<file path="src/rtl/spi_pkg.sv">
// Shared types and constants for the SPI frame master and its cycle timer.
package spi_pkg;

    // Frame controller states; SPI clock and chip select are decoded from these.
    typedef enum logic [2:0] {
        ST_IDLE,
        ST_SETUP,
        ST_LOW,
        ST_HIGH,
        ST_WAIT,
        ST_HOLD,
        ST_GAP
    } spi_state_t;

    // Frame framing bytes used by the sprite/draw command link.
    localparam logic [7:0] SPI_CMD_SPRITE = 8'h00;
    localparam logic [7:0] SPI_CMD_DRAW   = 8'h00;
    localparam logic [7:0] SPI_END_BYTE   = 8'h00;

    // A sprite upload carries this many pixel bytes.
    localparam int SPRITE_PIXEL_BYTES = 512;

    // Width of the phase/delay counter.
    localparam int TIMER_W = 16;

    // Converts a cycle-count parameter into a timer load value.
    function automatic logic [TIMER_W-1:0] timer_len(input int cycles);
        return TIMER_W'(cycles);
    endfunction

endpackage

</file>
<file path="src/rtl/spi_sck_timer.sv">
// Down-counter that times SCK half-periods and the chip-select setup/hold/idle
// intervals. Loading N makes done true on the N-th cycle after the load.
module spi_sck_timer
    import spi_pkg::*;
(
    input  logic               sys_clock,
    input  logic               sys_reset_n,
    input  logic               load,
    input  logic [TIMER_W-1:0] load_value,
    output logic               done
);

    logic [TIMER_W-1:0] count;

    // Reload on a state change, otherwise count down and rest at zero.
    always_ff @(posedge sys_clock) begin
        if (!sys_reset_n) begin
            count <= '0;
        end else if (load) begin
            count <= load_value - TIMER_W'(1);
        end else if (count != '0) begin
            count <= count - TIMER_W'(1);
        end
    end

    assign done = (count == '0);

endmodule

</file>
<file path="src/rtl/spi_frame_master.sv">
// SPI master for the sprite/draw command link: takes bytes from a valid/ready
// stream, shifts them out MSB first (SCK idles high, MOSI changes on SCK fall)
// and captures MISO, holding chip select low across a whole frame.
module spi_frame_master
    import spi_pkg::*;
#(
    parameter int CLK_DIV  = 1,
    parameter int CS_SETUP = 1,
    parameter int CS_HOLD  = 1,
    parameter int CS_IDLE  = 2
)
(
    input  logic       sys_clock,
    input  logic       sys_reset_n,
    input  logic [7:0] tx_data,
    input  logic       tx_valid,
    input  logic       tx_last,
    output logic       tx_ready,
    output logic [7:0] rx_data,
    output logic       rx_valid,
    output logic       busy,
    output logic       spi_sck,
    output logic       spi_mosi,
    input  logic       spi_miso,
    output logic       spi_cs
);

    spi_state_t         state;
    spi_state_t         state_next;
    logic [7:0]         shift_reg;
    logic [7:0]         rx_shift;
    logic [7:0]         rx_next;
    logic [2:0]         bit_idx;
    logic               last_q;
    logic               ready_q;
    logic               mosi_q;
    logic               sample_q;
    logic               xfer;
    logic               byte_done;
    logic               timer_load;
    logic [TIMER_W-1:0] timer_value;
    logic               timer_done;

    spi_sck_timer u_timer (
        .sys_clock   (sys_clock),
        .sys_reset_n (sys_reset_n),
        .load        (timer_load),
        .load_value  (timer_value),
        .done        (timer_done)
    );

    assign xfer      = tx_valid && ready_q;
    assign byte_done = (state == ST_HIGH) && timer_done && (bit_idx == 3'd0);
    assign rx_next   = sample_q ? {rx_shift[6:0], spi_miso} : rx_shift;

    assign tx_ready  = ready_q;
    assign busy      = (state != ST_IDLE);
    assign spi_cs    = (state == ST_IDLE) || (state == ST_GAP);
    assign spi_sck   = (state != ST_LOW);
    assign spi_mosi  = (state == ST_LOW) ? shift_reg[7] : mosi_q;

    // State register; reset drops any partial byte and raises chip select at once.
    always_ff @(posedge sys_clock) begin
        if (!sys_reset_n) begin
            state <= ST_IDLE;
        end else begin
            state <= state_next;
        end
    end

    // Next state, plus a timer reload with the length of whichever timed state is entered.
    always_comb begin
        state_next  = state;
        timer_load  = 1'b0;
        timer_value = '0;
        case (state)
            ST_IDLE: begin
                if (xfer) begin
                    state_next  = ST_SETUP;
                    timer_load  = 1'b1;
                    timer_value = timer_len(CS_SETUP);
                end
            end
            ST_SETUP: begin
                if (timer_done) begin
                    state_next  = ST_LOW;
                    timer_load  = 1'b1;
                    timer_value = timer_len(CLK_DIV);
                end
            end
            ST_LOW: begin
                if (timer_done) begin
                    state_next  = ST_HIGH;
                    timer_load  = 1'b1;
                    timer_value = timer_len(CLK_DIV);
                end
            end
            ST_HIGH: begin
                if (timer_done) begin
                    if (bit_idx != 3'd0) begin
                        state_next  = ST_LOW;
                        timer_load  = 1'b1;
                        timer_value = timer_len(CLK_DIV);
                    end else if (last_q) begin
                        state_next  = ST_HOLD;
                        timer_load  = 1'b1;
                        timer_value = timer_len(CS_HOLD);
                    end else begin
                        state_next  = ST_WAIT;
                    end
                end
            end
            ST_WAIT: begin
                if (xfer) begin
                    state_next  = ST_LOW;
                    timer_load  = 1'b1;
                    timer_value = timer_len(CLK_DIV);
                end
            end
            ST_HOLD: begin
                if (timer_done) begin
                    state_next  = ST_GAP;
                    timer_load  = 1'b1;
                    timer_value = timer_len(CS_IDLE);
                end
            end
            ST_GAP: begin
                if (timer_done) begin
                    state_next = ST_IDLE;
                end
            end
            default: begin
                state_next = ST_IDLE;
            end
        endcase
    end

    // Byte datapath: latch on handshake, shift per bit, capture MISO on the first high cycle.
    always_ff @(posedge sys_clock) begin
        if (!sys_reset_n) begin
            shift_reg <= '0;
            rx_shift  <= '0;
            rx_data   <= '0;
            rx_valid  <= 1'b0;
            bit_idx   <= '0;
            last_q    <= 1'b0;
            ready_q   <= 1'b0;
            mosi_q    <= 1'b0;
            sample_q  <= 1'b0;
        end else begin
            ready_q  <= (state_next == ST_IDLE) || (state_next == ST_WAIT);
            sample_q <= (state == ST_LOW) && (state_next == ST_HIGH);
            rx_valid <= byte_done;

            if (xfer) begin
                shift_reg <= tx_data;
                last_q    <= tx_last;
            end else if ((state == ST_HIGH) && timer_done && (bit_idx != 3'd0)) begin
                shift_reg <= {shift_reg[6:0], 1'b0};
            end

            if (((state == ST_SETUP) || (state == ST_WAIT)) && (state_next == ST_LOW)) begin
                bit_idx <= 3'd7;
            end else if ((state == ST_HIGH) && (state_next == ST_LOW)) begin
                bit_idx <= bit_idx - 3'd1;
            end

            if (state == ST_LOW) begin
                mosi_q <= shift_reg[7];
            end

            if (sample_q) begin
                rx_shift <= rx_next;
            end

            if (byte_done) begin
                rx_data <= rx_next;
            end
        end
    end

endmodule
</file>
<file path="config.mk">
export PLATFORM = asap7
export DESIGN_NAME = spi_frame_master
export DESIGN_NICKNAME = d
export VERILOG_FILES = /design/src/rtl/spi_pkg.sv /design/src/rtl/spi_sck_timer.sv /design/src/rtl/spi_frame_master.sv
export SDC_FILE = /design/constraint.sdc
export NUM_CORES = 1
export LEC_CHECK = 0
export ABC_CLOCK_PERIOD_IN_PS = 940
export BUFFER_PORTS_ARGS = -buffer_cell BUFx2_ASAP7_75t_R
export CORE_UTILIZATION = 45
export CORNER = TC
export CTS_BUF_LIST = BUFx4_ASAP7_75t_R
export DETAILED_ROUTE_END_ITERATION = 12
export PLACE_DENSITY = 0.65
export RECOVER_POWER = 100
export SYNTH_ARGS = -nofsm -noshare
export SYNTH_HDL_FRONTEND = slang
export SYNTH_SLANG_ARGS = --single-unit
export TNS_END_PERCENT = 10
</file>
<file path="constraint.sdc">
# times in ps, capacitances in fF
create_clock -name sys_clock -period 940 [get_ports sys_clock]
set_input_delay 94 -clock sys_clock [delete_from_list [all_inputs] [get_ports sys_clock]]
set_output_delay 94 -clock sys_clock [all_outputs]
set_load 1 [all_outputs]
</file>
==> metrics.cfg, run 1 <==
[status]
status=finished clean

[route]
first_pass_iters=2
drt_iter0_markers=41
viasPerCell=6.32
wl_m2_um=261
num_vias=2388
totalWireLength_um=591
post-route-drc-count=0
dr_wl_m3_um=273
ant_nets=0
wire_per_inst_um=1.56
wl_m4_um=36

[worst_setup_path]
reg2reg_to=bit_idx[2]
setup.worst_path.end=bit_idx[2]
worstRegToRegCells=6
cp.required_ps=1000
cp_cell_sequence=AND5x1 -> AND4x1 -> AND3x1 -> AOI211x1 -> AND5x2 -> OR2x4
cp-startpoint=u_timer.count[10]
cp_slowest_cell=AND3x1
cp_slowest_stage_delay_ps=94
reg2reg_from=u_timer.count[10]
startpoint_type=flip-flop
cp.arrival_ps=480
r2r_slack_ps=520
path_class=reg -> reg
critPathMaxFanout=16
endpoint_kind=flip-flop

[flow_run]
cap_violations=0

[die]
row_count=33
io_pins=27
initial_core_util_pct=46.9
coreArea_um2=81.8
die_area_um2=126
die_x_um=11.2
die_y_um=11.2

[power_and_ir_drop]
power_mw=0.287
ir_worst_vdd_v=0.00166
power.leakage_nw=38.6
p_per_area_nw_per_um2=6950

[timing]
setup_ws_ps=520
skew_ps=5.34
slew_headroom_pct=54.8
fin_setup_tns_ps=0
fmax_mhz=2380
grt_setup_unrepaired=false
worst_pin_slew_ps=145
period_share_pct=44.7
final_hold_viol_count=0
maxSlewViolCount=0
holdWs_ps=61.1
period_needed_ps=420
setup_viol_count_final=0

[global_routing]
grt_max_degree=33
grtUsageTotal_pct=5.95
grt_pass1_vias=2305
grt_overflow=0
grt_pass1_wl_um=992

[synth]
syn-instance-count=295
yosysTopAreaCell=DFFHQNx1
ys_top_cells_by_area=DFFHQNx1 (39%), OA21x2 (7.2%), AND2x2 (5.9%)
synth.distinct_cells=35
synth.avg_cell_area_um2=0.130
async_flop_share_pct=0
syn-num-nets=308
ys_ff_latch=51
netlist.area_leader.share_pct=38.8
synth_area_um2=38.3
synth_flop_cell=DFFHQNx1
ys_seq_area_share_pct=38.8
ys_warn_count=1

[final_layout]
largest_reg_flops=16
final_common_cell=DFFHQNx1
antenna_cells=0
top_register=u_timer.count
final_cell_mix=DFFHQNx1 (51), INVx1 (32), OA21x2 (27)
drive_above_1_share_pct=41.0
fillers=448
multi_input_comb_area_um2=20.3
final_nets=324
syn_to_final_growth_pct=7.53
regArea_um2=14.9

[clock_network]
cts_resized=0
tritoncts=built
insertion_delay_ps=61
htree_levels=2
hold_buffers=0
cts_buffer_depth=2
root_buffer=BUFx4
cts_inserted_buffers=5
cts_num_sinks=51
cts_setup_buffers=0
clk_pin_slew_worst_paths_ps=32

[min_path]
hold_path.class=in -> reg
holdPathStages=2

[placement]
portBuffers=26
post-place-ws_ps=562
dpl.hpwl_um=417
place_congestion=0.503

worst min-delay path by stage:
| stage | startpoint | endpoint | slack [ps] |
|---|---|---|---|
| after global routing | tx_last | last_q | 59 |
| final | tx_last | last_q | 61 |
| after global placement | u_timer.count[0] | u_timer.count[0] | 63 |
| after detailed placement | u_timer.count[0] | u_timer.count[0] | 64 |
| after CTS | tx_last | last_q | 61 |
| after floorplan | u_timer.count[0] | u_timer.count[0] | 61 |
Yosys cell counts (2+ instances only):
library cell,count
NAND2x1,24
AND3x1,26
AOI21x1,2
BUFx2,10
AND2x2,26
XOR2x2,4
OR3x1,4
BUFx6f,2
NAND3x1,2
AND2x4,4
NOR2x1,20
AO21x1,10
OA211x2,13
AND4x1,4
OA21x2,27
DFFHQNx1,51
XNOR2x2,8
AO21x2,2
AND4x2,3
BUFx3,4
AND3x2,2
AND5x2,3
INVx1,32
through the flow:
stage	instance area (um^2)	util [%]	instances
after detailed placement	40.7	49.7	370
after CTS	41.5	50.7	378
after global placement	40.7	49.7	370
final	41.2	50.4	378
after global routing	41.2	50.4	378
after floorplan	38.3	-	295
report_power, final:
| part | internal, mW | switching [mW] | total (mW) |
|---|---|---|---|
| sequential | 0.0908 | 0.0157 | 0.106 |
| combinational | 0.0788 | 0.0668 | 0.146 |
| clock | 0.0117 | 0.0229 | 0.0345 |
| total | 0.181 | 0.105 | 0.287 |
per-layer routing:
metal	vias to the layer above	GRT usage (%)	share of wire [%]
M6	0	0	0
M7	-	0	0
M1	1011	-	-
M3	76	11.5	46
M5	0	1.78	3.2
M2	1283	13.9	44
M4	18	1.71	6.1
worst max-delay path, delay by kind of cell (launching register included):
family,cells,cell delay (ps)
flops,1,75
simple gates,5,302
compound gates,1,38
kinds of logic (layout without fill, tap and decap cells):
group | after synthesis | after routing | share of synthesized area [%]
DFF | 51 | 51 | 38.8
xor gates and xnor gates | 12 | 12 | 5.02
AOI/OAI and AO/OA | 59 | 59 | 16.7
buffers and inverters | 49 | 66 | 7.53
and+or+nand+nor | 124 | 124 | 31.9
layout make-up:
| cell class | instances | area share, % |
|---|---|---|
| well taps | 66 | 4.67 |
| repair buffers | 26 | 4.60 |
| flip-flops and latches | 51 | 36.1 |
| inverters | 32 | 3.39 |
| clock inverters | 3 | 0.707 |
| multi-input cells | 195 | 49.3 |
| clock buffers | 5 | 1.24 |
(Power assumes the default switching activity.)
==> inputs of run 2 (changes only) <==
--- a/config.mk
+++ b/config.mk
@@ -5,13 +5,14 @@
 export SDC_FILE = /design/constraint.sdc
 export NUM_CORES = 1
 export LEC_CHECK = 0
-export ABC_CLOCK_PERIOD_IN_PS = 940
+export ABC_AREA = 1
+export ABC_CLOCK_PERIOD_IN_PS = 386
 export BUFFER_PORTS_ARGS = -buffer_cell BUFx2_ASAP7_75t_R
 export CORE_UTILIZATION = 45
 export CORNER = TC
 export CTS_BUF_LIST = BUFx4_ASAP7_75t_R
 export DETAILED_ROUTE_END_ITERATION = 12
-export PLACE_DENSITY = 0.65
+export PLACE_DENSITY = 0.67
 export RECOVER_POWER = 100
 export SYNTH_ARGS = -nofsm -noshare
 export SYNTH_HDL_FRONTEND = slang
==> constraint.sdc (replaced) <==
# times in ps, capacitances in fF
create_clock -name sys_clock -period 386 [get_ports sys_clock]
set_input_delay 38.6 -clock sys_clock [delete_from_list [all_inputs] [get_ports sys_clock]]
set_output_delay 38.6 -clock sys_clock [all_outputs]
set_load 1 [all_outputs]
==> run 2 against run 1 <==
Net effect: die area up 0.77%; combinational power rose by 100%; sequential cell count unchanged; critical path depth increased by 3; core utilization shrank 0.77 points; total power increased by 110%; clock power is 130% higher; clock skew down 0.57 ps; global-route usage down 0.24 points; synthesized cell count grew 1.7%; design area increased by 2.1%; maximum frequency increased by 19%; largest cell class unchanged.
==> metrics.cfg, run 2 <==
[clock_network]
tritoncts=built
cts_setup_buffers=0  ; unchanged
cts_inserted_buffers=5  ; unchanged
cts_buffer_depth=2  ; unchanged
clk_pin_slew_worst_paths_ps=31  ; about the same
hold_buffers=2  ; +2
cts_num_sinks=51  ; unchanged
insertion_delay_ps=59  ; -2 ps
root_buffer=BUFx4
htree_levels=2  ; unchanged
cts_resized=0  ; unchanged

[synth]
syn-instance-count=300  ; +1.7%
synth.avg_cell_area_um2=0.129  ; -0.73%
ys_ff_latch=51  ; unchanged
ys_seq_area_share_pct=38.4  ; -0.37 points
ys_warn_count=1  ; unchanged
synth_area_um2=38.7  ; +0.95%
yosysTopAreaCell=DFFHQNx1
syn-num-nets=313  ; +1.6%
async_flop_share_pct=0  ; unchanged
yosysMostFrequentCell=DFFHQNx1
synth_flop_cell=DFFHQNx1
synth_commonest_cells=DFFHQNx1 (51), NOR2x1 (42), INVx1 (35)
ys_top_cells_by_area=DFFHQNx1 (38%), NOR2x1 (9.5%), AOI21x1 (8.7%)
netlist.area_leader.share_pct=38.4  ; -0.37 points
synth.distinct_cells=31  ; -11%

[timing]
slew_headroom_pct=58.6  ; +3.8 points
final_hold_viol_count=0  ; unchanged
fin_setup_tns_ps=0  ; unchanged
period_needed_ps=353  ; -67.6 ps
setup_viol_count_final=0  ; unchanged
period_share_pct=91.4  ; +47 points
grt_setup_unrepaired=false
worst_pin_slew_ps=133  ; -12.0 ps
skew_ps=4.77  ; -0.574 ps
maxSlewViolCount=0  ; unchanged
fmax_mhz=2830  ; +19%
setup_ws_ps=33.2  ; -486 ps

[final_layout]
final_nets=338  ; +4.3%
final_cell_mix=DFFHQNx1 (51), NOR2x1 (44), INVx1 (37)
final_common_cell=DFFHQNx1
largest_reg_flops=16  ; unchanged
fillers=483  ; +7.8%
antenna_cells=0  ; unchanged
final_util_pct=49.6  ; -0.77 points
drive_above_1_share_pct=27.6  ; -13 points
top_register=u_timer.count
syn_to_final_growth_pct=8.70
multi_input_comb_area_um2=20.6  ; +1.2%
regArea_um2=14.9  ; unchanged

[global_routing]
grt_pass1_wl_um=950  ; -4.2%
grt_pass1_vias=2224  ; -3.5%
grtUsageTotal_pct=5.71  ; -0.24 points
grt_overflow=0  ; unchanged
grt_max_degree=22  ; -33%

[route]
first_pass_iters=3  ; +1
num_vias=2268  ; -5.0%
wire_per_inst_um=1.38  ; -12%
viasPerCell=5.76  ; -8.9%
ant_nets=0  ; unchanged
totalWireLength_um=542  ; -8.3%
drt_iter0_markers=47  ; +15%
post-route-drc-count=0  ; unchanged

[die]
die_area_um2=127  ; +0.77%
coreArea_um2=84.8  ; +3.6%
row_count=34  ; +3.0%
initial_core_util_pct=45.7  ; -1.2 points
die_y_um=11.3  ; +0.38%
die_x_um=11.3  ; +0.38%
io_pins=27  ; unchanged

[power_and_ir_drop]
p_per_area_nw_per_um2=14400  ; +110%
power.leakage_nw=37.0  ; -4.2%
ir_worst_vdd_v=0.00366  ; +120%

[flow_run]
cap_violations=0  ; unchanged

[worst_setup_path]
cp_slowest_stage_delay_ps=78  ; -16 ps
critPathMaxFanout=12  ; -4
cp_cell_sequence=NAND2x2 -> NOR2x1 -> NAND2x1 -> NOR2x2 -> AND3x1 -> INVx3 -> AND2x2 -> NAND2x1 -> AOI21x1
startpoint_type=flip-flop
cp.arrival_ps=397  ; -83 ps
cp_slowest_cell=DFFHQNx1
cp.required_ps=430  ; -570 ps
path_class=reg -> reg
cp_num_buf_inv=1  ; +1
r2r_slack_ps=33  ; -486 ps
crit_path_frequent_cell=NAND2x1
crit_family=simple AND/OR/NAND/NOR gates
endpoint_kind=flip-flop

[placement]
dpl.hpwl_um=420  ; +0.94%
place_congestion=0.528  ; +4.9%
portBuffers=26  ; unchanged
post-place-ws_ps=50.1  ; -512 ps

[min_path]
hold_path.class=in -> reg

[status]
status=finished clean

[run 2: changes by cell type after synthesis, sizes merged, moves of 3 or more]
cell / before / now
AND2: 30 / 10
OA211: 13 / 1
OA21: 27 / 14
INV: 32 / 38
OAI21: 0 / 3
AND5: 4 / 1
AOI21: 2 / 29
BUF: 17 / 12
AO21: 12 / 31
NAND2: 24 / 29
AND3: 28 / 8
NOR2: 20 / 52
AND4: 7 / 4
XNOR2: 8 / 2
[run 2: through the flow]
step | hold slack, ps | cells | area (um^2) | power (mW)
floorplan | 45.2 | 300 | 38.7 | 0.535
global placement | 53.5 | 384 | 41.4 | 0.543
detailed placement | 53.4 | 384 | 41.4 | 0.544
CTS | 10.3 | 394 | 42.3 | 0.618
global route | 11.2 | 394 | 42.1 | 0.628
finish | 10.6 | 394 | 42.1 | 0.604
[run 2: worst paths after layout]
| path | startpoint | endpoint | cells past startpoint |
|---|---|---|---|
| worst max register to register | u_timer.count[4] | bit_idx[2] | 9 |
| worst min register to register | rx_data[6] | rx_data[6] | 1 |
| worst max-delay path | u_timer.count[4] | bit_idx[2] | 9 |
| worst min-delay path | sys_reset_n | sample_q | 2 |
[run 2: layout make-up]
type | count | share of cell area [%]
well taps | 68 | 4.71
flip-flops and latches | 51 | 35.3
repair buffers | 30 | 5.23
clock inverters | 3 | 0.554
clock buffers | 5 | 1.21
inverters | 38 | 4.02
multi-input cells | 199 | 48.9
[run 2: report_power, final]
group / internal, mW / switching, mW / total (mW)
sequential: 0.205 / 0.0289 / 0.234
clock: 0.0269 / 0.0517 / 0.0786
combinational: 0.125 / 0.167 / 0.292
[run 2: cells by family after synthesis]
family / share of synthesized area (%)
AO/OA/AOI/OAI: 21.0
XOR/XNOR: 2.49
buffers and inverters: 7.95
flip-flops: 38.4
AND/OR/NAND/NOR: 30.1
[run 2: per-layer routing]
metal / track usage [%] / vias to the layer above / wire [um]
M6: 0 / 0 / 0
M2: 14.1 / 1182 / 252
M1: - / 1008 / -
M4: 2.42 / 15 / 39
M7: 0 / - / 0
M5: 1.47 / 0 / 13
M3: 10.1 / 63 / 237
==> inputs of run 3 (changes only) <==
--- a/config.mk
+++ b/config.mk
@@ -8,6 +8,7 @@
 export ABC_AREA = 1
 export ABC_CLOCK_PERIOD_IN_PS = 386
 export BUFFER_PORTS_ARGS = -buffer_cell BUFx2_ASAP7_75t_R
+export CAP_MARGIN = 10
 export CORE_UTILIZATION = 45
 export CORNER = TC
 export CTS_BUF_LIST = BUFx4_ASAP7_75t_R
==> constraint.sdc (replaced) <==
# times in ps, capacitances in fF
create_clock -name sys_clock -period 386 [get_ports sys_clock]
set_input_delay 77.2 -clock sys_clock [delete_from_list [all_inputs] [get_ports sys_clock]]
set_output_delay 77.2 -clock sys_clock [all_outputs]
set_load 1 [all_outputs]
==> run 3 against run 2 <==
Net effect: register-to-register slack about the same; combinational power about the same; largest cell class unchanged; highest routed layer unchanged; sequential power about the same; maximum frequency about the same; critical path depth unchanged; routed wire length increased by 2.0%; clock power increased by 2%; clock skew increased by 0.28 ps; worst setup slack improved by 0.073 ps.
==> metrics.cfg, run 3 (same netlist as run 2, synthesis figures left out) <==
[status]
status=finished clean

[global_routing]
grt_pass1_wl_um=963  ; +1.4%
grt_pass1_vias=2263  ; +1.8%
grtUsageTotal_pct=5.83  ; +0.12 points
grt_max_degree=22  ; unchanged
grt_overflow=0  ; unchanged

[final_layout]
final_nets=336  ; -0.59%
final_cell_mix=DFFHQNx1 (51), NOR2x1 (44), INVx1 (37)
antenna_cells=0  ; unchanged
top_register=u_timer.count
syn_to_final_growth_pct=8.29
largest_reg_flops=16  ; unchanged
final_common_cell=DFFHQNx1
final_util_pct=49.4  ; -0.19 points
fin_area_um2=41.9  ; -0.38%
drive_above_1_share_pct=27.2  ; -0.45 points
instances_no_fill=392  ; -0.51%

[worst_setup_path]
cp.arrival_ps=398  ; about the same
critPathMaxFanout=13  ; +1
path_class=reg -> reg
endpoint_kind=flip-flop
startpoint_type=flip-flop
cp.required_ps=431  ; about the same

[die]
die_x_um=11.3  ; unchanged
io_pins=27  ; unchanged
row_count=34  ; unchanged
die_area_um2=127  ; unchanged
die_y_um=11.3  ; unchanged
initial_core_util_pct=45.7  ; unchanged
coreArea_um2=84.8  ; unchanged

[clock_network]
cts_buffer_depth=2  ; unchanged
cts_num_sinks=51  ; unchanged
htree_levels=2  ; unchanged
insertion_delay_ps=60  ; about the same
cts_setup_buffers=0  ; unchanged
cts_inserted_buffers=5  ; unchanged
cts_resized=0  ; unchanged
root_buffer=BUFx4
tritoncts=built
hold_buffers=0  ; -2
clk_pin_slew_worst_paths_ps=30  ; about the same

[placement]
dpl.hpwl_um=417  ; -0.86%
portBuffers=26  ; unchanged
post-place-ws_ps=49.1  ; -1.02 ps
place_congestion=0.528  ; about the same
place_area_um2=41.5  ; +0.14%
dp_cells=384  ; unchanged

[route]
post-route-drc-count=0  ; unchanged
wire_per_inst_um=1.41  ; +2.6%
num_vias=2342  ; +3.3%
drt_iter0_markers=51  ; +8.5%
totalWireLength_um=553  ; +2.0%
viasPerCell=5.97  ; +3.8%
ant_nets=0  ; unchanged
first_pass_iters=2  ; -1

[min_path]
hold_path.class=in -> reg

[timing]
maxSlewViolCount=0  ; unchanged
setup_viol_count_final=0  ; unchanged
setup_ws_ps=33.3  ; +0.0729 ps
final_hold_viol_count=0  ; unchanged
holdWs_ps=34.9  ; +24.3 ps
slew_headroom_pct=58.9  ; +0.32 points
period_share_pct=91.4  ; about the same
period_needed_ps=353  ; -0.0729 ps
fmax_mhz=2840  ; about the same
fin_setup_tns_ps=0  ; unchanged
skew_ps=5.05  ; +0.277 ps
worst_pin_slew_ps=132  ; -1.03 ps
grt_setup_unrepaired=false

[power_and_ir_drop]
ir_worst_vdd_v=0.00451  ; +23%
p_per_area_nw_per_um2=14500  ; +0.66%
power_mw=0.606  ; +0.27%
power.leakage_nw=36.8  ; -0.46%

[flow_run]
cap_violations=0  ; unchanged

[run 3: cell count changes in the layout (fill, tap and decap cells not counted), sizes merged]
cell	delta
BUF	-2
[run 3: power breakdown]
part           switching, mW  total, mW  internal [mW]
logic                  0.168      0.292          0.125
registers             0.0291      0.234          0.205
clock network         0.0528     0.0799         0.0271
total                  0.250      0.606          0.356
[run 3: worst paths after layout]
check                                 startpoint                 to  slack, ps  depth (start not counted)
worst max-delay path            u_timer.count[4]  u_timer.count[10]         33                          9
worst min-delay path                  tx_data[0]       shift_reg[0]         35                          3
worst max register to register  u_timer.count[4]  u_timer.count[10]         33                          9
worst min register to register        rx_data[5]         rx_data[5]         52                          1
[run 3: critical path, cell delays in order (launching register included)]
cell and delay [ps]:
DFFHQNx1 78, NAND2x2 25, NOR2x1 21, NAND2x1 29, NOR2x2 40, AOI21x1 32
NAND2x2 12, NOR2x1 26, NAND2x2 47, AOI21x1 24
[run 3: cell type report]
| cell class | count | area (um^2) |
|---|---|---|
| fillers | 494 | 42.9 |
| multi-input cells | 199 | 20.6 |
| flip-flops and latches | 51 | 14.9 |
| repair buffers | 28 | 2.04 |
| well taps | 68 | 1.98 |
| inverters | 38 | 1.69 |
| clock buffers | 5 | 0.510 |
| clock inverters | 3 | 0.233 |
[run 3: routing by layer]
metal,GRT usage (%),wire length [um],up-vias
M1,-,-,1004
M2,14.0,242,1251
M3,10.7,253,73
M4,2.49,46,14
M5,1.44,11,0
M6,0,0,0
M7,0,0,-
